==> src/rtl/tmr_rc_adder_pkg.sv <==
// Shared types for the triplicated ripple-carry adder: fault net codes and per-replica fault config.
// No logic; constants only.
// Backpressure: n/a.
package tmr_rc_adder_pkg;

  localparam int         NUM_REP = 3;
  localparam logic [1:0] BCAST   = 2'd3;
  // Wide enough for any practical operand width; only the low $clog2(W) bits are ever written.
  localparam int         FBIT_W  = 16;

  typedef enum logic [3:0] {
    NET_NONE = 4'd0,
    NET_A    = 4'd1,
    NET_B    = 4'd2,
    NET_CIN  = 4'd3,
    NET_AXB  = 4'd4,
    NET_SUM  = 4'd5,
    NET_AXBC = 4'd6,
    NET_AB   = 4'd7,
    NET_COUT = 4'd8
  } fault_net_e;

  typedef struct packed {
    logic [FBIT_W-1:0] bidx;
    logic [3:0]        code;
    logic              pol;
  } fault_cfg_t;

endpackage

==> src/rtl/tmr_rc_adder_fa_fault_cell.sv <==
// One-bit full adder with a single injectable stuck-at fault on any internal net.
// Latency: combinational.
// Backpressure: none.
module fa_fault_cell
  import tmr_rc_adder_pkg::*;
(
  input  logic       a,
  input  logic       b,
  input  logic       c,
  input  logic [3:0] code,
  input  logic       en,
  input  logic       pol,
  output logic       s,
  output logic       co
);

  logic a_f, b_f, c_f, x_f, p_f, g_f;

  function automatic logic fnet(input fault_net_e net, input logic v);
    return (en && (code == net)) ? pol : v;
  endfunction

  // Faults on inputs propagate into every downstream net of this slice.
  always_comb begin
    a_f = fnet(NET_A, a);
    b_f = fnet(NET_B, b);
    c_f = fnet(NET_CIN, c);
    x_f = fnet(NET_AXB, a_f ^ b_f);
    s   = fnet(NET_SUM, x_f ^ c_f);
    p_f = fnet(NET_AXBC, x_f & c_f);
    g_f = fnet(NET_AB, a_f & b_f);
    co  = fnet(NET_COUT, g_f | p_f);
  end

endmodule

==> src/rtl/tmr_rc_adder.sv <==
// TMR ripple-carry adder with fault injection, bitwise majority voter and disagreement stats; TMR_STUCK1_EN enables stuck-at-1.
// Latency: 1 cycle, throughput 1/cycle.
// Backpressure: in_ready = !out_valid | out_ready; a stalled result holds all outputs.
module tmr_rc_adder
  import tmr_rc_adder_pkg::*;
#(
  parameter int W     = 8,
  parameter int CNT_W = 16
) (
  input  logic                 clk,
  input  logic                 rst_n,
  input  logic                 in_valid,
  output logic                 in_ready,
  input  logic [W-1:0]         a,
  input  logic [W-1:0]         b,
  input  logic                 cin,
  output logic                 out_valid,
  input  logic                 out_ready,
  output logic [W-1:0]         sum,
  output logic                 cout,
  output logic [2:0]           rep_err,
  output logic                 uncorr,
  input  logic                 fault_we,
  input  logic [1:0]           fault_rep,
  input  logic [$clog2(W)-1:0] fault_bit,
  input  logic [4:0]           fault_code,
  output logic [CNT_W-1:0]     err_cnt,
  output logic [2:0]           sticky,
  input  logic                 stat_clr
);

  localparam int BW = $clog2(W);

  fault_cfg_t cfg_q [NUM_REP];
  logic [W:0] rw [NUM_REP];
  logic [W:0] voted;
  logic [2:0] rep_err_n;
  logic       uncorr_n;
  logic       acc;
  logic       fault_bit_ok;
  logic       unused_pol;

  assign in_ready = !out_valid || out_ready;
  assign acc      = in_valid && in_ready;

  // When W is a power of two every encodable slice index is legal.
  if ((1 << BW) == W) begin : g_bit_full
    assign fault_bit_ok = 1'b1;
  end else begin : g_bit_part
    assign fault_bit_ok = (fault_bit < BW'(W));
  end

`ifdef TMR_STUCK1_EN
  assign unused_pol = 1'b0;
`else
  assign unused_pol = fault_code[4];
`endif

  always_ff @(posedge clk or negedge rst_n) begin
    if (!rst_n) begin
      for (int r = 0; r < NUM_REP; r++) cfg_q[r] <= '0;
    end else if (fault_we && fault_bit_ok) begin
      for (int r = 0; r < NUM_REP; r++) begin
        if (fault_rep == BCAST || fault_rep == 2'(r)) begin
          cfg_q[r].bidx <= FBIT_W'(fault_bit);
          cfg_q[r].code <= fault_code[3:0];
`ifdef TMR_STUCK1_EN
          cfg_q[r].pol  <= fault_code[4];
`else
          cfg_q[r].pol  <= 1'b0;
`endif
        end
      end
    end
  end

  for (genvar r = 0; r < NUM_REP; r++) begin : g_rep
    logic [W-1:0] s_w;
    for (genvar i = 0; i < W; i++) begin : g_bit
      logic ci, co;
      if (i == 0) begin : g_c0
        assign ci = cin;
      end else begin : g_cn
        assign ci = g_bit[i-1].co;
      end
      fa_fault_cell u_fa (
        .a    (a[i]),
        .b    (b[i]),
        .c    (ci),
        .code (cfg_q[r].code),
        .en   (cfg_q[r].bidx == FBIT_W'(i)),
        .pol  (cfg_q[r].pol),
        .s    (s_w[i]),
        .co   (co)
      );
    end
    assign rw[r] = {g_bit[W-1].co, s_w};
  end

  always_comb begin
    voted = (rw[0] & rw[1]) | (rw[0] & rw[2]) | (rw[1] & rw[2]);
    rep_err_n = '0;
    for (int k = 0; k < NUM_REP; k++) rep_err_n[k] = (rw[k] != voted);
    uncorr_n = (rw[0] != rw[1]) && (rw[0] != rw[2]) && (rw[1] != rw[2]);
  end

  always_ff @(posedge clk or negedge rst_n) begin
    if (!rst_n) begin
      out_valid <= 1'b0;
      sum       <= '0;
      cout      <= 1'b0;
      rep_err   <= '0;
      uncorr    <= 1'b0;
    end else if (acc) begin
      out_valid <= 1'b1;
      sum       <= voted[W-1:0];
      cout      <= voted[W];
      rep_err   <= rep_err_n;
      uncorr    <= uncorr_n;
    end else if (out_ready) begin
      out_valid <= 1'b0;
    end
  end

  // Clear wins over a same-cycle error event.
  always_ff @(posedge clk or negedge rst_n) begin
    if (!rst_n) begin
      err_cnt <= '0;
      sticky  <= '0;
    end else if (stat_clr) begin
      err_cnt <= '0;
      sticky  <= '0;
    end else if (acc) begin
      if (|rep_err_n && err_cnt != {CNT_W{1'b1}}) err_cnt <= err_cnt + CNT_W'(1);
      sticky <= sticky | rep_err_n;
    end
  end

endmodule

==> config.mk <==
export PLATFORM = ihp-sg13g2
export DESIGN_NAME = tmr_rc_adder
export DESIGN_NICKNAME = d
export VERILOG_FILES = /design/src/rtl/tmr_rc_adder_pkg.sv /design/src/rtl/tmr_rc_adder_fa_fault_cell.sv /design/src/rtl/tmr_rc_adder.sv
export SDC_FILE = /design/constraint.sdc
export NUM_CORES = 1
export LEC_CHECK = 0
export BUFFER_PORTS_ARGS = -buffer_cell sg13g2_buf_2
export CAP_MARGIN = 20
export CORE_MARGIN = 20
export CORE_UTILIZATION = 30
export DETAILED_ROUTE_END_ITERATION = 12
export GPL_ROUTABILITY_DRIVEN = 1
export HOLD_SLACK_MARGIN = 0.02
export SYNTH_ARGS = -nofsm -noshare
export SYNTH_HDL_FRONTEND = slang
export SYNTH_SLANG_ARGS = --single-unit
==> constraint.sdc <==
create_clock -name clk -period 7.2 [get_ports clk]
set_input_delay 0.36 -clock clk [delete_from_list [all_inputs] [get_ports clk]]
set_output_delay 0.36 -clock clk [all_outputs]
set_load 0.1 [all_outputs]
==> ihp-sg13g2_excerpts/config.mk <==
# Some lines of ihp-sg13g2/config.mk
# A value set with ?= is a default, which the design's own settings replace.
export DONT_USE_CELLS += \
sg13g2_lgcp_1 \
sg13g2_sighold \
sg13g2_slgcp_1 \
sg13g2_dfrbp_2
export IO_PLACER_V ?= Metal2
export IO_PLACER_H ?= Metal3
export CORE_MARGIN ?= 17.5
export PLACE_DENSITY ?= 0.65
export MIN_ROUTING_LAYER    ?= Metal2
export MAX_ROUTING_LAYER    ?= Metal5
==> ihp-sg13g2_excerpts/tech.lef <==
# Some lines of ihp-sg13g2/lef/sg13g2_tech.lef
LAYER Metal1
  TYPE ROUTING ;
  DIRECTION HORIZONTAL ;
  PITCH 0.42 ;
  WIDTH 0.16 ;
END Metal1
LAYER Metal2
  TYPE ROUTING ;
  DIRECTION VERTICAL ;
  PITCH 0.48 ;
  WIDTH 0.20 ;
END Metal2
LAYER Metal3
  TYPE ROUTING ;
  DIRECTION HORIZONTAL ;
  PITCH 0.42 ;
  WIDTH 0.20 ;
END Metal3
LAYER Metal4
  TYPE ROUTING ;
  DIRECTION VERTICAL ;
  PITCH 0.48 ;
  WIDTH 0.20 ;
END Metal4
LAYER Metal5
  TYPE ROUTING ;
  DIRECTION HORIZONTAL ;
  PITCH 0.42 ;
  WIDTH 0.20 ;
END Metal5
# Some lines of ihp-sg13g2/lef/sg13g2_stdcell.lef
SITE CoreSite
  CLASS CORE ;
  SIZE 0.48 BY 3.78 ;
END CoreSite
==> ihp-sg13g2_excerpts/setRC.tcl <==
# Some lines of ihp-sg13g2/setRC.tcl
# kohm/um and pF/um, for estimates until the routed wires are extracted.
set_layer_rc -layer Metal2 -resistance 2.53519E-03 -capacitance 1.69121E-04
set_layer_rc -layer Metal3 -resistance 1.54329E-03 -capacitance 1.82832E-04
set_layer_rc -layer Metal4 -resistance 6.31424E-04 -capacitance 1.66454E-04
set_layer_rc -layer Metal5 -resistance 6.84051E-04 -capacitance 8.57431E-05
set_wire_rc -signal -resistance 2.07259E-03 -capacitance 1.73072E-04
set_wire_rc -clock -resistance 2.48603E-03 -capacitance 1.44812E-04
==> ihp-sg13g2_excerpts/cells.lib <==
/* Excerpt of the cell library that the flow read, with its values unchanged. Cells: for some kinds
   of gate, the type with the most total area after synthesis (run 1). Some cells of the worst setup
   path after layout (run 1) are included. Delay tables are given for some arcs of that path, cut to
   the rows and columns near its slews and loads. Of an arc's conditions, only those that set its
   delay on the path are kept. Further tables are examples, with their first few index points only.
   Other cells, attributes and tables are omitted. */
/* ihp-sg13g2/lib/sg13g2_stdcell_typ_1p20V_25C.lib */
library (sg13g2_stdcell_typ_1p20V_25C) {
  delay_model : table_lookup;
  capacitive_load_unit (1,pf);
  leakage_power_unit : "1pW";
  time_unit : "1ns";
  voltage_unit : "1V";
  nom_temperature : 25;
  nom_voltage : 1.2;
  operating_conditions (sg13g2_stdcell_typ_1p20V_25C) {
    process : 1;
    temperature : 25;
    voltage : 1.2;
  }
  lu_table_template (TIMING_DELAY_7x7ds1) {
    variable_1 : input_net_transition;
    variable_2 : total_output_net_capacitance;
  }
  power_lut_template (passive_POWER_7x1ds1) {
    variable_1 : input_transition_time;
  }
  cell (sg13g2_a21o_1) {
    area : 12.7008;
    pin (X) {
      direction : "output";
      function : "((A1*A2)+B1)";
      timing () {
        related_pin : "A2";
        timing_sense : positive_unate;
        timing_type : combinational;
        when : "!B1";
        cell_rise (TIMING_DELAY_7x7ds1) {
          index_1 ("0.174, 0.3294");
          index_2 ("0.001, 0.0234");
          values ( \
            "0.142171, 0.214277", \
            "0.17877, 0.252846" \
          );
        }
      }
    }
    pin (A1) {
      direction : "input";
      capacitance : 0.00271758;
      rise_capacitance : 0.00270998;
      fall_capacitance : 0.00272519;
    }
    pin (A2) {
      direction : "input";
      capacitance : 0.00280734;
      rise_capacitance : 0.00285139;
      fall_capacitance : 0.00276328;
    }
    pin (B1) {
      direction : "input";
      capacitance : 0.00263163;
      rise_capacitance : 0.00269596;
      fall_capacitance : 0.00256731;
    }
  }
  cell (sg13g2_a21oi_1) {
    area : 9.072;
    cell_leakage_power : 114.477;
    pin (Y) {
      direction : "output";
      function : "!((A1*A2)+B1)";
    }
    pin (A1) {
      direction : "input";
      capacitance : 0.00301392;
      rise_capacitance : 0.00298592;
      fall_capacitance : 0.00304192;
    }
    pin (A2) {
      direction : "input";
      capacitance : 0.00304949;
      rise_capacitance : 0.00309582;
      fall_capacitance : 0.00300316;
    }
    pin (B1) {
      direction : "input";
      capacitance : 0.00287829;
      rise_capacitance : 0.0029488;
      fall_capacitance : 0.00280779;
    }
  }
  cell (sg13g2_buf_1) {
    area : 7.2576;
    pin (X) {
      direction : "output";
      function : "A";
      timing () {
        related_pin : "A";
        timing_sense : positive_unate;
        timing_type : combinational;
        cell_rise (TIMING_DELAY_7x7ds1) {
          index_1 ("0.0966, 0.174, 0.3294, 0.6408");
          index_2 ("0.0234, 0.039, 0.0648");
          values ( \
            "0.149228, 0.192875, 0.26469", \
            "0.170779, 0.214343, 0.286279", \
            "0.202704, 0.246186, 0.317797", \
            "0.249008, 0.292117, 0.363637" \
          );
        }
      }
    }
    pin (A) {
      direction : "input";
      capacitance : 0.00226339;
      rise_capacitance : 0.00229273;
      fall_capacitance : 0.00223405;
    }
  }
  cell (sg13g2_dfrbpq_1) {
    area : 48.9888;
    cell_leakage_power : 510.516;
    pin (Q) {
      direction : "output";
      function : "IQ";
    }
    pin (CLK) {
      direction : "input";
      capacitance : 0.00276968;
      rise_capacitance : 0.00296935;
      fall_capacitance : 0.00253673;
      internal_power () {
        rise_power (passive_POWER_7x1ds1) {
          index_1 ("0.0186, 0.0966");
          values ( \
            "0.0110468, 0.0106605" \
          );
        }
      }
    }
    pin (D) {
      direction : "input";
      capacitance : 0.00141962;
      rise_capacitance : 0.00140953;
      fall_capacitance : 0.00142972;
    }
    pin (RESET_B) {
      direction : "input";
      capacitance : 0.00508666;
      rise_capacitance : 0.00509659;
      fall_capacitance : 0.00507838;
    }
    ff (IQ,IQN) {
      clear : "RESET_B'";
      clocked_on : "CLK";
      next_state : "D";
    }
  }
  cell (sg13g2_mux2_1) {
    area : 18.144;
    cell_leakage_power : 246.339;
    pin (X) {
      direction : "output";
      function : "(!S*A0)+(S*A1)";
      timing () {
        related_pin : "S";
        timing_sense : positive_unate;
        timing_type : combinational;
        when : "(!A0 * A1)";
        cell_rise (TIMING_DELAY_7x7ds1) {
          index_1 ("0.0186, 0.0966, 0.174, 0.3294, 0.6408, 1.263");
          index_2 ("0.001, 0.0234");
          values ( \
            "0.0808728, 0.150152", \
            "0.113414, 0.183284", \
            "0.136715, 0.207691", \
            "0.171314, 0.244714", \
            "0.219989, 0.299167", \
            "0.282658, 0.373902" \
          );
        }
      }
      timing () {
        related_pin : "S";
        timing_sense : negative_unate;
        timing_type : combinational;
        when : "(A0 * !A1)";
        cell_rise (TIMING_DELAY_7x7ds1) {
          index_1 ("0.0186, 0.0966, 0.174, 0.3294, 0.6408, 1.263");
          index_2 ("0.001, 0.0234, 0.039");
          values ( \
            "0.115562, 0.184804, 0.228487", \
            "0.148863, 0.218209, 0.261906", \
            "0.169573, 0.238893, 0.282511", \
            "0.198968, 0.268352, 0.312032", \
            "0.239616, 0.309238, 0.352924", \
            "0.291374, 0.361519, 0.405289" \
          );
        }
      }
    }
    pin (A0) {
      direction : "input";
      capacitance : 0.00278055;
      rise_capacitance : 0.00282301;
      fall_capacitance : 0.00273808;
    }
    pin (A1) {
      direction : "input";
      capacitance : 0.00288461;
      rise_capacitance : 0.0029269;
      fall_capacitance : 0.00284232;
    }
    pin (S) {
      direction : "input";
      capacitance : 0.00505031;
      rise_capacitance : 0.00509659;
      fall_capacitance : 0.00500403;
    }
  }
  cell (sg13g2_nand2_1) {
    area : 7.2576;
    cell_leakage_power : 81.2456;
    pin (Y) {
      direction : "output";
      function : "!(A*B)";
    }
    pin (A) {
      direction : "input";
      capacitance : 0.00288593;
      rise_capacitance : 0.00292764;
      fall_capacitance : 0.00284422;
    }
    pin (B) {
      direction : "input";
      capacitance : 0.00297812;
      rise_capacitance : 0.00309603;
      fall_capacitance : 0.0028602;
    }
  }
  cell (sg13g2_nand4_1) {
    area : 10.8864;
    pin (Y) {
      direction : "output";
      function : "!(A*B*C*D)";
      timing () {
        related_pin : "B";
        timing_sense : negative_unate;
        timing_type : combinational;
        cell_fall (TIMING_DELAY_7x7ds1) {
          index_1 ("0.0966, 0.174");
          index_2 ("0.0234, 0.039");
          values ( \
            "0.281225, 0.404159", \
            "0.311595, 0.435433" \
          );
        }
      }
    }
    pin (A) {
      direction : "input";
      capacitance : 0.00287103;
      rise_capacitance : 0.00290247;
      fall_capacitance : 0.00283958;
    }
    pin (B) {
      direction : "input";
      capacitance : 0.00301034;
      rise_capacitance : 0.00310698;
      fall_capacitance : 0.00291369;
    }
    pin (C) {
      direction : "input";
      capacitance : 0.00302907;
      rise_capacitance : 0.00313842;
      fall_capacitance : 0.00291972;
    }
    pin (D) {
      direction : "input";
      capacitance : 0.00299934;
      rise_capacitance : 0.00312127;
      fall_capacitance : 0.00287742;
    }
  }
  cell (sg13g2_nor3_1) {
    area : 9.072;
    pin (Y) {
      direction : "output";
      function : "!(A+B+C)";
      timing () {
        related_pin : "C";
        timing_sense : negative_unate;
        timing_type : combinational;
        cell_fall (TIMING_DELAY_7x7ds1) {
          index_1 ("0.0966, 0.174");
          index_2 ("0.001, 0.0234");
          values ( \
            "0.0474234, 0.119443", \
            "0.0598103, 0.153787" \
          );
        }
      }
    }
    pin (A) {
      direction : "input";
      capacitance : 0.00301098;
      rise_capacitance : 0.00297013;
      fall_capacitance : 0.00305182;
    }
    pin (B) {
      direction : "input";
      capacitance : 0.00302226;
      rise_capacitance : 0.00301265;
      fall_capacitance : 0.00303188;
    }
    pin (C) {
      direction : "input";
      capacitance : 0.00289876;
      rise_capacitance : 0.00297618;
      fall_capacitance : 0.00282134;
    }
  }
  cell (sg13g2_o21ai_1) {
    area : 9.072;
    cell_leakage_power : 126.64;
    pin (Y) {
      direction : "output";
      function : "!((A1+A2)*B1)";
      timing () {
        related_pin : "A2";
        timing_sense : negative_unate;
        timing_type : combinational;
        cell_rise (TIMING_DELAY_7x7ds1) {
          index_1 ("0.0966, 0.174, 0.3294, 0.6408");
          index_2 ("0.001, 0.0234");
          values ( \
            "0.0878974, 0.251992", \
            "0.108542, 0.286795", \
            "0.138326, 0.351492", \
            "0.182284, 0.454787" \
          );
        }
      }
    }
    pin (A1) {
      direction : "input";
      capacitance : 0.00337155;
      rise_capacitance : 0.00346418;
      fall_capacitance : 0.00327892;
    }
    pin (A2) {
      direction : "input";
      capacitance : 0.0033406;
      rise_capacitance : 0.00352754;
      fall_capacitance : 0.00315366;
    }
    pin (B1) {
      direction : "input";
      capacitance : 0.00320963;
      rise_capacitance : 0.00329962;
      fall_capacitance : 0.00311964;
    }
  }
}
# Cells and area after synthesis (run 1), for the excerpt's cell types
[synth_cells_by_type]
columns = ["cell", "n", "total_area_um2"]
rows = [
  ["dfrbpq_1", 54, 2645.4],
  ["mux2_1", 69, 1251.9],
  ["o21ai_1", 99, 898.1],
  ["a21oi_1", 82, 743.9],
  ["nand2_1", 102, 740.3],
  ["buf_1", 66, 479.0],
  ["nand4_1", 39, 424.6],
  ["a21o_1", 32, 406.4],
  ["nor3_1", 35, 317.5],
  ["types not in the excerpt (30)", 571, 6022.5],
  ["all cells", 1149, 13929.7],
]

# Worst setup path after layout (run 1), arc by arc
# With extracted wires. A load is pins plus wire; the timer also models wire resistance, so a delay can differ from the table's value at that load.
[layout_launch]
kind = "flip-flop to flip-flop"
launch_clk_at_ns = 0.1770
[layout_arcs]
columns = ["cell", "arc", "edges", "input_wire_delay_ns", "input_transition_ns", "fanout", "load_pF", "arc_delay_ns", "out_arrival_ns"]
rows = [
  ["dfrbpq_1", "CLK->Q", "rise->rise", 0.0000, 0.0310, 7, 0.0407, 0.2754, 0.4525],
  ["buf_1", "A->X", "rise->rise", 0.0006, 0.1700, 8, 0.0414, 0.2193, 0.6724],
  ["nor2b_1", "A->Y", "rise->fall", 0.0004, 0.1741, 6, 0.0265, 0.1628, 0.8356],
  ["a22oi_1", "A1->Y", "fall->rise", 0.0002, 0.1154, 4, 0.0296, 0.2611, 1.0969],
  ["a21o_1", "A2->X", "rise->rise", 0.0007, 0.2788, 2, 0.0083, 0.1908, 1.2883],
  ["a22oi_1", "B1->Y", "rise->fall", 0.0001, 0.0511, 1, 0.0037, 0.0619, 1.3503],
  ["a221oi_1", "B2->Y", "fall->rise", 0.0000, 0.0809, 6, 0.0366, 0.4472, 1.7976],
  ["a21oi_1", "A1->Y", "rise->fall", 0.0010, 0.5049, 1, 0.0036, 0.1536, 1.9522],
  ["nor3_1", "B->Y", "fall->rise", 0.0000, 0.1138, 8, 0.0623, 0.6439, 2.5961],
  ["mux2_1", "S->X", "rise->rise", 0.0037, 0.7882, 1, 0.0078, 0.2599, 2.8597],
  ["nand3_1", "A->Y", "rise->fall", 0.0001, 0.0591, 1, 0.0122, 0.1281, 2.9879],
  ["nor4_2", "D->Y", "fall->rise", 0.0002, 0.1236, 1, 0.0060, 0.1234, 3.1115],
  ["nand4_1", "B->Y", "rise->fall", 0.0001, 0.1213, 5, 0.0245, 0.2994, 3.4110],
  ["o21ai_1", "A2->Y", "fall->rise", 0.0005, 0.2927, 4, 0.0187, 0.2930, 3.7045],
  ["buf_1", "A->X", "rise->rise", 0.0002, 0.2483, 8, 0.0379, 0.2264, 3.9310],
  ["nor3_1", "C->Y", "rise->fall", 0.0001, 0.1605, 1, 0.0075, 0.0838, 4.0150],
  ["mux2_1", "S->X", "fall->rise", 0.0001, 0.0562, 1, 0.0053, 0.1450, 4.1601],
]
[layout_path_end]
t_arrival_ns = 4.1602
t_required_ns = 7.2598
setup_slack_ns = 3.0997

==> results.ini, run 1 <==
[critical_path]
path_cells = buf_1 > nor2b_1 > a22oi_1 > a21o_1 > a22oi_1 > a221oi_1 > a21oi_1 > nor3_1 > mux2_1 > nand3_1 > nor4_2 > nand4_1 > o21ai_1 > buf_1 > nor3_1 > mux2_1
cp.arrival_ns = 4.16
slowest_stage = nor3_1
critical_path.max_fanout = 8
end_kind = register
cpPeakStageDelay_ns = 0.64
cp-start-kind = register
path_class = reg2reg
cp_data_required_time_ns = 7.26

[yosys]
synth_commonest_cells = nand2_1 (102), o21ai_1 (99), a21oi_1 (82), nor2_1 (76), mux2_1 (69)
syn_area_um2 = 13900
yosysWarnings = 1
synth.area.top_cells = dfrbpq_1 (19%), mux2_1 (9.0%), o21ai_1 (6.4%)
synth.distinct_cells = 39
synth_area_per_cell_um2 = 12.1
synth_cells = 1149
synth_seq_cells = 54
synth.most_common_cell = nand2_1
yosys_most_used_dff = dfrbpq_1
syn-num-nets = 1182
synth_top_area_frac = 0.190
yosysSeqAreaShare = 0.190
synth_top_area_cell = dfrbpq_1

[sta]
worst_slack_ns = 3.10
rsz0062_at_grt = false
slew_violations = 0
finalHoldViolations = 0
drv_fanout = 0
fin_setup_tns_ns = 0
slew_headroom = 0.686
timing.fmax_ghz = 0.244
fin_skew_ns = 0.00967
setup_violations = 0
min_period_ns = 4.10
worst_pin_slew_ns = 0.788
finalCritPeriodShare = 0.569

[clock_network]
clk_pin_slew_ns = 0.03
clk_latency_ns = 0.19
cts_tree = built
cts_hold_buf = 0
clock_sinks = 54
postCtsSetupRepairBufs = 0
root_buffer = buf_8
clock_path_buffers = 2
htree_levels = 3
cts_buffers = 9
cts-resized-gates = 0

[die]
core_area_um2 = 45500
die_height_um = 255
tap_cells = 0
start_util = 0.306
die_w_um = 255
row_count = 56
ios = 67
dieArea_um2 = 65300

[power_and_ir_drop]
powerDensity_nw_per_um2 = 96.9
p_leak_nw = 2010
ir_worst_vdd_uv = 1430

[global_route]
use_metal2 = 0.159
top_usage_layer = Metal2
grt_overflow = 0
use_metal3 = 0.126
grt_pass1_wl_um = 55200
grt_util_metal4 = 0.00113
grt_max_degree = 9
antenna_found_initial = 0
first_global_vias = 8259
grtUsageTotal = 0.0712

[layout]
drive_above_1_share = 0.0857
area.growth.synth_to_final_pct = -0.0651
antenna_cells = 0
final_nets = 1200

[place]
dp_slack_ns = 3.13
routabilityCongestion = 0.528
dp_hpwl_um = 29600
port_buffers = 65

[drt]
routed_wl_um = 35900
drtIter0Drc = 661
first_pass_iters = 5
route.detailed.drc = 0
wl_per_cell_um = 30.8
vias = 8482
final_antenna_net_count = 0
routed_via_density = 7.27

[run_status]
outcome = finished, final reports clean

[min_path]
min_path_type = reg2reg

[job]
drv_cap = 0

metrics by stage:
step | power [mW] | hold WS (ns) | area, um2 | utilization | cells
3_5_place_dp | 1.16 | 0.281 | 13700 | 0.301 | 1156
4_1_cts | 1.34 | 0.291 | 13900 | 0.306 | 1167
5_1_grt | 1.42 | 0.308 | 13900 | 0.306 | 1167
6_report | 1.35 | 0.289 | 13900 | 0.306 | 1167
3_3_place_gp | 1.15 | 0.275 | 13700 | 0.301 | 1156
2_1_floorplan | 1.05 | 0.382 | 13900 | - | 1149
power breakdown:
| group | switching, mW | internal, mW | total [mW] |
|---|---|---|---|
| logic | 0.454 | 0.230 | 0.684 |
| clock network | 0.0838 | 0.0932 | 0.179 |
| registers | 0.0270 | 0.459 | 0.486 |
worst paths after layout:
check / from / end / slack, ns / cells past startpoint
min in group asynchronous: rst_n / err_cnt[11] / 0.41 / 1
setup / recovery: cfg_q[45] / err_cnt[2] / 3.10 / 16
setup reg to reg: cfg_q[45] / err_cnt[2] / 3.10 / 16
max in group asynchronous: rst_n / cfg_q[28] / 5.94 / 4
hold reg to reg: sum[0] / sum[0] / 0.29 / 2
hold / removal: sum[0] / sum[0] / 0.29 / 2
kinds of logic after synthesis:
logic type	after synthesis	share of synthesized area
compound gates	296	0.225
mux	69	0.0899
buf+inv	162	0.108
flops	54	0.190
xor+xnor	26	0.0271
simple gates	542	0.360
final cells by class:
type,count,area [um2]
fill,3153,31600
multi-input combinational,933,9780
sequential,54,2650
timing repair buffer,129,1050
inverter,40,220
clock buffer,9,212
clock inverter,2,10.9
state kept, by name, indices dropped and copies added, names as in the netlist:
register,count
cfg_q,21
err_cnt,16
sum,8
rep_err,3
sticky,3
cout,1
out_valid,1
uncorr,1
placed cells by master, fill, tap and decap left out, types with 41 or more instances in the layout:
cell      netlist  final
nand2_1       102    102
o21ai_1        99     99
a21oi_1        82     82
nor2_1         76     76
mux2_1         69     69
buf_2          25     65
buf_1          66     64
dfrbpq_1       54     54
nor2b_1        44     44
a221oi_1       44     44
and2_1         43     43
nand3_1        42     42
inv_1          39     41
critical path: cells and delay by family, from the launching register on:
kind	cells	cell delay, ns
compound gates	6	1.40
flops	1	0.28
buf+inv	2	0.45
mux	2	0.41
simple gates	6	1.43
routing by layer:
metal	up-vias	part of all wire	routed length [um]
Metal5	-	0.0050	180
Metal4	14	0.054	1950
Metal3	353	0.50	17800
Metal2	3954	0.45	16000
Metal1	4161	-	-
(Power assumes the default switching activity.)
==> run 2, diff against run 1 <==
==> constraint.sdc (replaced) <==
create_clock -name clk -period 3.6 [get_ports clk]
set_input_delay 0.18 -clock clk [delete_from_list [all_inputs] [get_ports clk]]
set_output_delay 0.18 -clock clk [all_outputs]
set_load 0.1 [all_outputs]
==> results.ini, run 2 (synthesis gave the netlist of run 1 again) <==
[layout]
final_cells = 1185  ; +1.5%
fin_util = 0.309  ; +0.00307
n_fill_cell = 3120  ; -1.0%
drive_above_1_share = 0.0886  ; +0.00292
antenna_cells = 0  ; unchanged
final_common_cell = nand2_1
final_nets = 1218  ; +1.5%
regMostFlops = cfg_q
design_area_um2 = 14100  ; +1.0%
reg_top3 = cfg_q (21), err_cnt (16), sum (8)
area.growth.synth_to_final_pct = 0.938
largest_register_ffs = 21  ; unchanged
most-common-layout-cells = nand2_1 (102), o21ai_1 (99), a21oi_1 (82), buf_1 (77), nor2_1 (76)

[critical_path]
cp-start-kind = register
end_kind = register
cp_data_required_time_ns = 3.66  ; -3.60 ns
critical_path.max_fanout = 8  ; unchanged
cp.arrival_ns = 3.39  ; -0.77 ns
ff2ff_setup_slack_ns = 0.27  ; -2.83 ns
timing.rr.start = cfg_q[45]
path_class = reg2reg
reg2reg_to = err_cnt[2]
reg2reg_depth = 15  ; -1

[clock_network]
postCtsSetupRepairBufs = 0  ; unchanged
clk_latency_ns = 0.19  ; about the same
clk_pin_slew_ns = 0.03  ; about the same
cts_tree = built
cts_buffers = 9  ; unchanged
htree_levels = 3  ; unchanged
cts_hold_buf = 0  ; unchanged
cts-resized-gates = 0  ; unchanged
clock_path_buffers = 2  ; unchanged
clock_sinks = 54  ; unchanged
root_buffer = buf_8

[drt]
first_pass_iters = 5  ; unchanged
final_antenna_net_count = 0  ; unchanged
drtIter0Drc = 603  ; -8.8%
vias = 8596  ; +1.3%
routed_wl_um = 36500  ; +1.6%
wl_per_cell_um = 30.8  ; about the same
route.detailed.drc = 0  ; unchanged
routed_via_density = 7.25  ; -0.20%

[die]
die_height_um = 255  ; unchanged
dieArea_um2 = 65300  ; unchanged
ios = 67  ; unchanged
tap_cells = 0  ; unchanged
die_w_um = 255  ; unchanged
row_count = 56  ; unchanged
core_area_um2 = 45500  ; unchanged
start_util = 0.306  ; unchanged

[place]
port_buffers = 65  ; unchanged
dp_cells = 1173  ; +1.5%
dp_hpwl_um = 29900  ; +0.95%
place_area_um2 = 13800  ; +0.95%
routabilityCongestion = 0.543  ; +2.9%
dp_slack_ns = 0.269  ; -2.86 ns

[global_route]
grt_overflow = 0  ; unchanged
antenna_found_initial = 0  ; unchanged
grtUsageTotal = 0.0721  ; +0.000851
grt_pass1_wl_um = 55600  ; +0.74%
first_global_vias = 8327  ; +0.82%
grt_max_degree = 9  ; unchanged

[run_status]
outcome = finished, final reports clean

[sta]
min_period_ns = 3.33  ; -0.768 ns
worst_slack_ns = 0.268  ; -2.83 ns
drv_fanout = 0  ; unchanged
fin_skew_ns = 0.0105  ; +0.000806 ns
timing.fmax_ghz = 0.300  ; +23%
finalCritPeriodShare = 0.926  ; +0.356
fin_setup_tns_ns = 0  ; unchanged
rsz0062_at_grt = false
slew_violations = 0  ; unchanged
slew_headroom = 0.701  ; +0.0150
hold_slack_ns = 0.175  ; -0.114 ns
setup_violations = 0  ; unchanged
finalHoldViolations = 0  ; unchanged
worst_pin_slew_ns = 0.750  ; -0.0377 ns

[min_path]
min_to = out_valid
min_path_type = in2reg
hold_path_depth = 2  ; unchanged
hold_start = in_valid

[power_and_ir_drop]
p_leak_nw = 2010  ; about the same
ir_worst_vdd_uv = 3480  ; +140%
powerDensity_nw_per_um2 = 193  ; +99%
total_power_mw = 2.71  ; +100%

[job]
drv_cap = 0  ; unchanged

-- run 2: cell count changes in the layout (fill, tap and decap cells not counted) --
cell   change
buf_1     +13
buf_2      +5
-- run 2: area by class of cell --
type / instances / area, um2 / share of cell area
clock inverter: 2 / 10.9 / 0.000774
inverter: 40 / 220 / 0.0156
multi-input combinational: 933 / 9780 / 0.695
sequential: 54 / 2650 / 0.188
timing repair buffer: 147 / 1190 / 0.0849
clock buffer: 9 / 212 / 0.0151
-- run 2: where the power goes --
part / internal [mW] / switching (mW) / total [mW]
registers: 0.917 / 0.0574 / 0.975
logic: 0.470 / 0.910 / 1.38
clock network: 0.186 / 0.169 / 0.357
-- run 2: how the worst max path moves through the flow --
stage | startpoint | to
CTS | cfg_q[45] | err_cnt[2]
finish | cfg_q[45] | err_cnt[2]
global placement | cfg_q[45] | err_cnt[2]
floorplan | cfg_q[24] | err_cnt[8]
detailed placement | cfg_q[45] | err_cnt[2]
global route | cfg_q[45] | err_cnt[4]
-- run 2: worst max-delay path: stages (launching register included) --
cell	delay (ns)
dfrbpq_1	0.25
buf_1	0.18
nor2b_1	0.23
nand2_1	0.18
o21ai_1	0.15
a22oi_1	0.13
a21o_1	0.15
a221oi_1	0.59
xor2_1	0.26
nand3_1	0.14
nor4_2	0.16
nand4_1	0.17
o21ai_1	0.23
buf_2	0.19
nor3_1	0.06
mux2_1	0.13
-- run 2: per-layer routing --
metal,vias up,track usage,wire length [um]
Metal1,4200,-,-
Metal2,4024,0.161,16400
Metal3,347,0.129,18100
Metal4,25,0.000799,1770
Metal5,-,0,204
==> run 3, diff against run 2 <==
--- a/config.mk
+++ b/config.mk
@@ -5,11 +5,12 @@
 export SDC_FILE = /design/constraint.sdc
 export NUM_CORES = 1
 export LEC_CHECK = 0
-export BUFFER_PORTS_ARGS = -buffer_cell sg13g2_buf_2
 export CAP_MARGIN = 20
+export CORE_ASPECT_RATIO = 1.75
 export CORE_MARGIN = 20
 export CORE_UTILIZATION = 30
 export DETAILED_ROUTE_END_ITERATION = 12
+export DONT_BUFFER_PORTS = 1
 export GPL_ROUTABILITY_DRIVEN = 1
 export HOLD_SLACK_MARGIN = 0.02
 export SYNTH_ARGS = -nofsm -noshare
==> results.ini, run 3 (synthesis gave the netlist of run 1 again) <==
[layout]
most-common-layout-cells = nand2_1 (102), o21ai_1 (99), a21oi_1 (82), nor2_1 (76), mux2_1 (69)
final_nets = 1135  ; -6.8%
final_common_cell = nand2_1
area.growth.synth_to_final_pct = -2.79
regMostFlops = cfg_q
reg_top3 = cfg_q (21), err_cnt (16), sum (8)
largest_register_ffs = 21  ; unchanged
n_fill_cell = 3194  ; +2.4%
drive_above_1_share = 0.0345  ; -0.0541
antenna_cells = 0  ; unchanged

[global_route]
grt_overflow = 0  ; unchanged
antenna_found_initial = 0  ; unchanged
first_global_vias = 7775  ; -6.6%
grtUsageTotal = 0.0732  ; +0.00110
grt_pass1_wl_um = 55800  ; +0.42%
grt_max_degree = 55  ; +46

[sta]
min_period_ns = 3.30  ; -0.0347 ns
worst_pin_slew_ns = 0.648  ; -0.103 ns
setup_violations = 0  ; unchanged
slew_headroom = 0.742  ; +0.0410
slew_violations = 0  ; unchanged
fin_setup_tns_ns = 0  ; unchanged
drv_fanout = 0  ; unchanged
finalCritPeriodShare = 0.916  ; -0.00965
finalHoldViolations = 0  ; unchanged
hold_slack_ns = 0.0628  ; -0.112 ns
timing.fmax_ghz = 0.303  ; +1.1%
rsz0062_at_grt = false
fin_skew_ns = 0.00708  ; -0.00340 ns

[drt]
first_pass_iters = 6  ; +1
routed_wl_um = 37700  ; +3.3%
drtIter0Drc = 954  ; +58%
route.detailed.drc = 0  ; unchanged
final_antenna_net_count = 0  ; unchanged
routed_via_density = 7.94  ; +9.5%
vias = 8753  ; +1.8%
wl_per_cell_um = 34.2  ; +11%

[die]
start_util = 0.306  ; about the same
ios = 67  ; unchanged
row_count = 74  ; +32%
core_area_um2 = 45500  ; about the same
die_w_um = 203  ; -21%
die_height_um = 325  ; +27%
dieArea_um2 = 66000  ; +1.0%
tap_cells = 0  ; unchanged

[power_and_ir_drop]
powerDensity_nw_per_um2 = 209  ; +8.3%
internal-power_mw = 1.72  ; +9.1%
p_leak_nw = 2030  ; +0.79%
total_power_mw = 2.83  ; +4.3%
p_seq_frac = 0.414  ; +0.055
swShare = 0.393  ; -0.0263
combPwrFrac = 0.394  ; -0.115
power.switching_mw = 1.11  ; -2.2%
clock_power_share = 0.192  ; +0.060
ir_worst_vdd_uv = 3120  ; -11%

[clock_network]
clock_sinks = 54  ; unchanged
clk_latency_ns = 0.17  ; -0.02 ns
clock_path_buffers = 2  ; unchanged
cts_tree = built
cts_buffers = 9  ; unchanged
root_buffer = buf_16
clk_pin_slew_ns = 0.03  ; about the same
htree_levels = 3  ; unchanged

[critical_path]
cp_data_required_time_ns = 3.65  ; about the same
cp.arrival_ns = 3.35  ; -0.04 ns
cp-start-kind = register
path_class = reg2reg
end_kind = register
critical_path.max_fanout = 8  ; unchanged

[run_status]
outcome = finished, final reports clean

[place]
port_buffers = 0  ; -100%
routabilityCongestion = 0.527  ; -3.1%
dp_hpwl_um = 31000  ; +3.8%

[job]
drv_cap = 0  ; unchanged

[min_path]
min_path_type = in2reg

run 3: metal layers:
| metal | global-route usage | wire [um] | part of all wire | vias up |
|---|---|---|---|---|
| Metal4 | 0.0143 | 5830 | 0.15 | 6 |
| Metal5 | 0 | 48 | 0.0013 | - |
| Metal2 | 0.194 | 17400 | 0.46 | 4030 |
| Metal3 | 0.0967 | 14300 | 0.38 | 681 |
| Metal1 | - | - | - | 4036 |
run 3: worst max-delay path: stages (launching register included):
cell and delay (ns):
dfrbpq_1 0.26, xor2_1 0.30, buf_1 0.21, nand4_1 0.14
a221oi_1 0.20, a22oi_1 0.18, and2_1 0.13, a21o_1 0.18
a221oi_1 0.25, xor2_1 0.16, o21ai_1 0.22, mux2_1 0.19
nand4_1 0.15, buf_1 0.14, nor2_2 0.10, buf_1 0.17
o21ai_1 0.10, a21oi_1 0.08
run 3: power groups by stage:
stage               sequential (mW)  combinational, mW  clock (mW)
finish                         1.17               1.12       0.544
global route                   1.18               1.21       0.569
CTS                            1.18               1.09       0.548
detailed placement             1.18               1.09           0
global placement               1.18               1.08           0
floorplan                      1.12              0.978           0
run 3: final timing paths:
check / startpoint / end / slack, ns / depth (start not counted)
worst max register to register: cfg_q[45] / err_cnt[11] / 0.30 / 17
min in group asynchronous: rst_n / err_cnt[4] / 0.11 / 0
worst min-delay path: stat_clr / sticky[2] / 0.06 / 1
worst min register to register: cfg_q[5] / cfg_q[5] / 0.34 / 1
worst max-delay path: cfg_q[45] / err_cnt[11] / 0.30 / 17
max in group asynchronous: rst_n / cfg_q[5] / 3.44 / 0
run 3: area by class of cell:
class                   count  area (um2)  share of cell area
multi-input cells         933        9780               0.722
flip-flops and latches     54        2650               0.195
repair buffers             64         479              0.0354
clock buffers               9         408              0.0301
inverters                  40         220              0.0162
clock inverters             2        10.9            0.000804
run 3: what timing repair did:
action,CTS,global route
setup endpoints to repair,0,5
hold buffers,0,1
endpoints found under the hold margin,0,1
resized for setup,0,0
setup buffers,0,1
run 3: through the flow:
stage          instances  instance area (um2)  utilization  worst slack [ns]
2_1_floorplan       1149                13900            -             0.944
3_3_place_gp        1089                13100        0.288             0.367
3_5_place_dp        1089                13100        0.288             0.289
4_1_cts             1100                13500        0.297             0.277
5_1_grt             1102                13500        0.298            0.0144
6_report            1102                13500        0.298             0.303
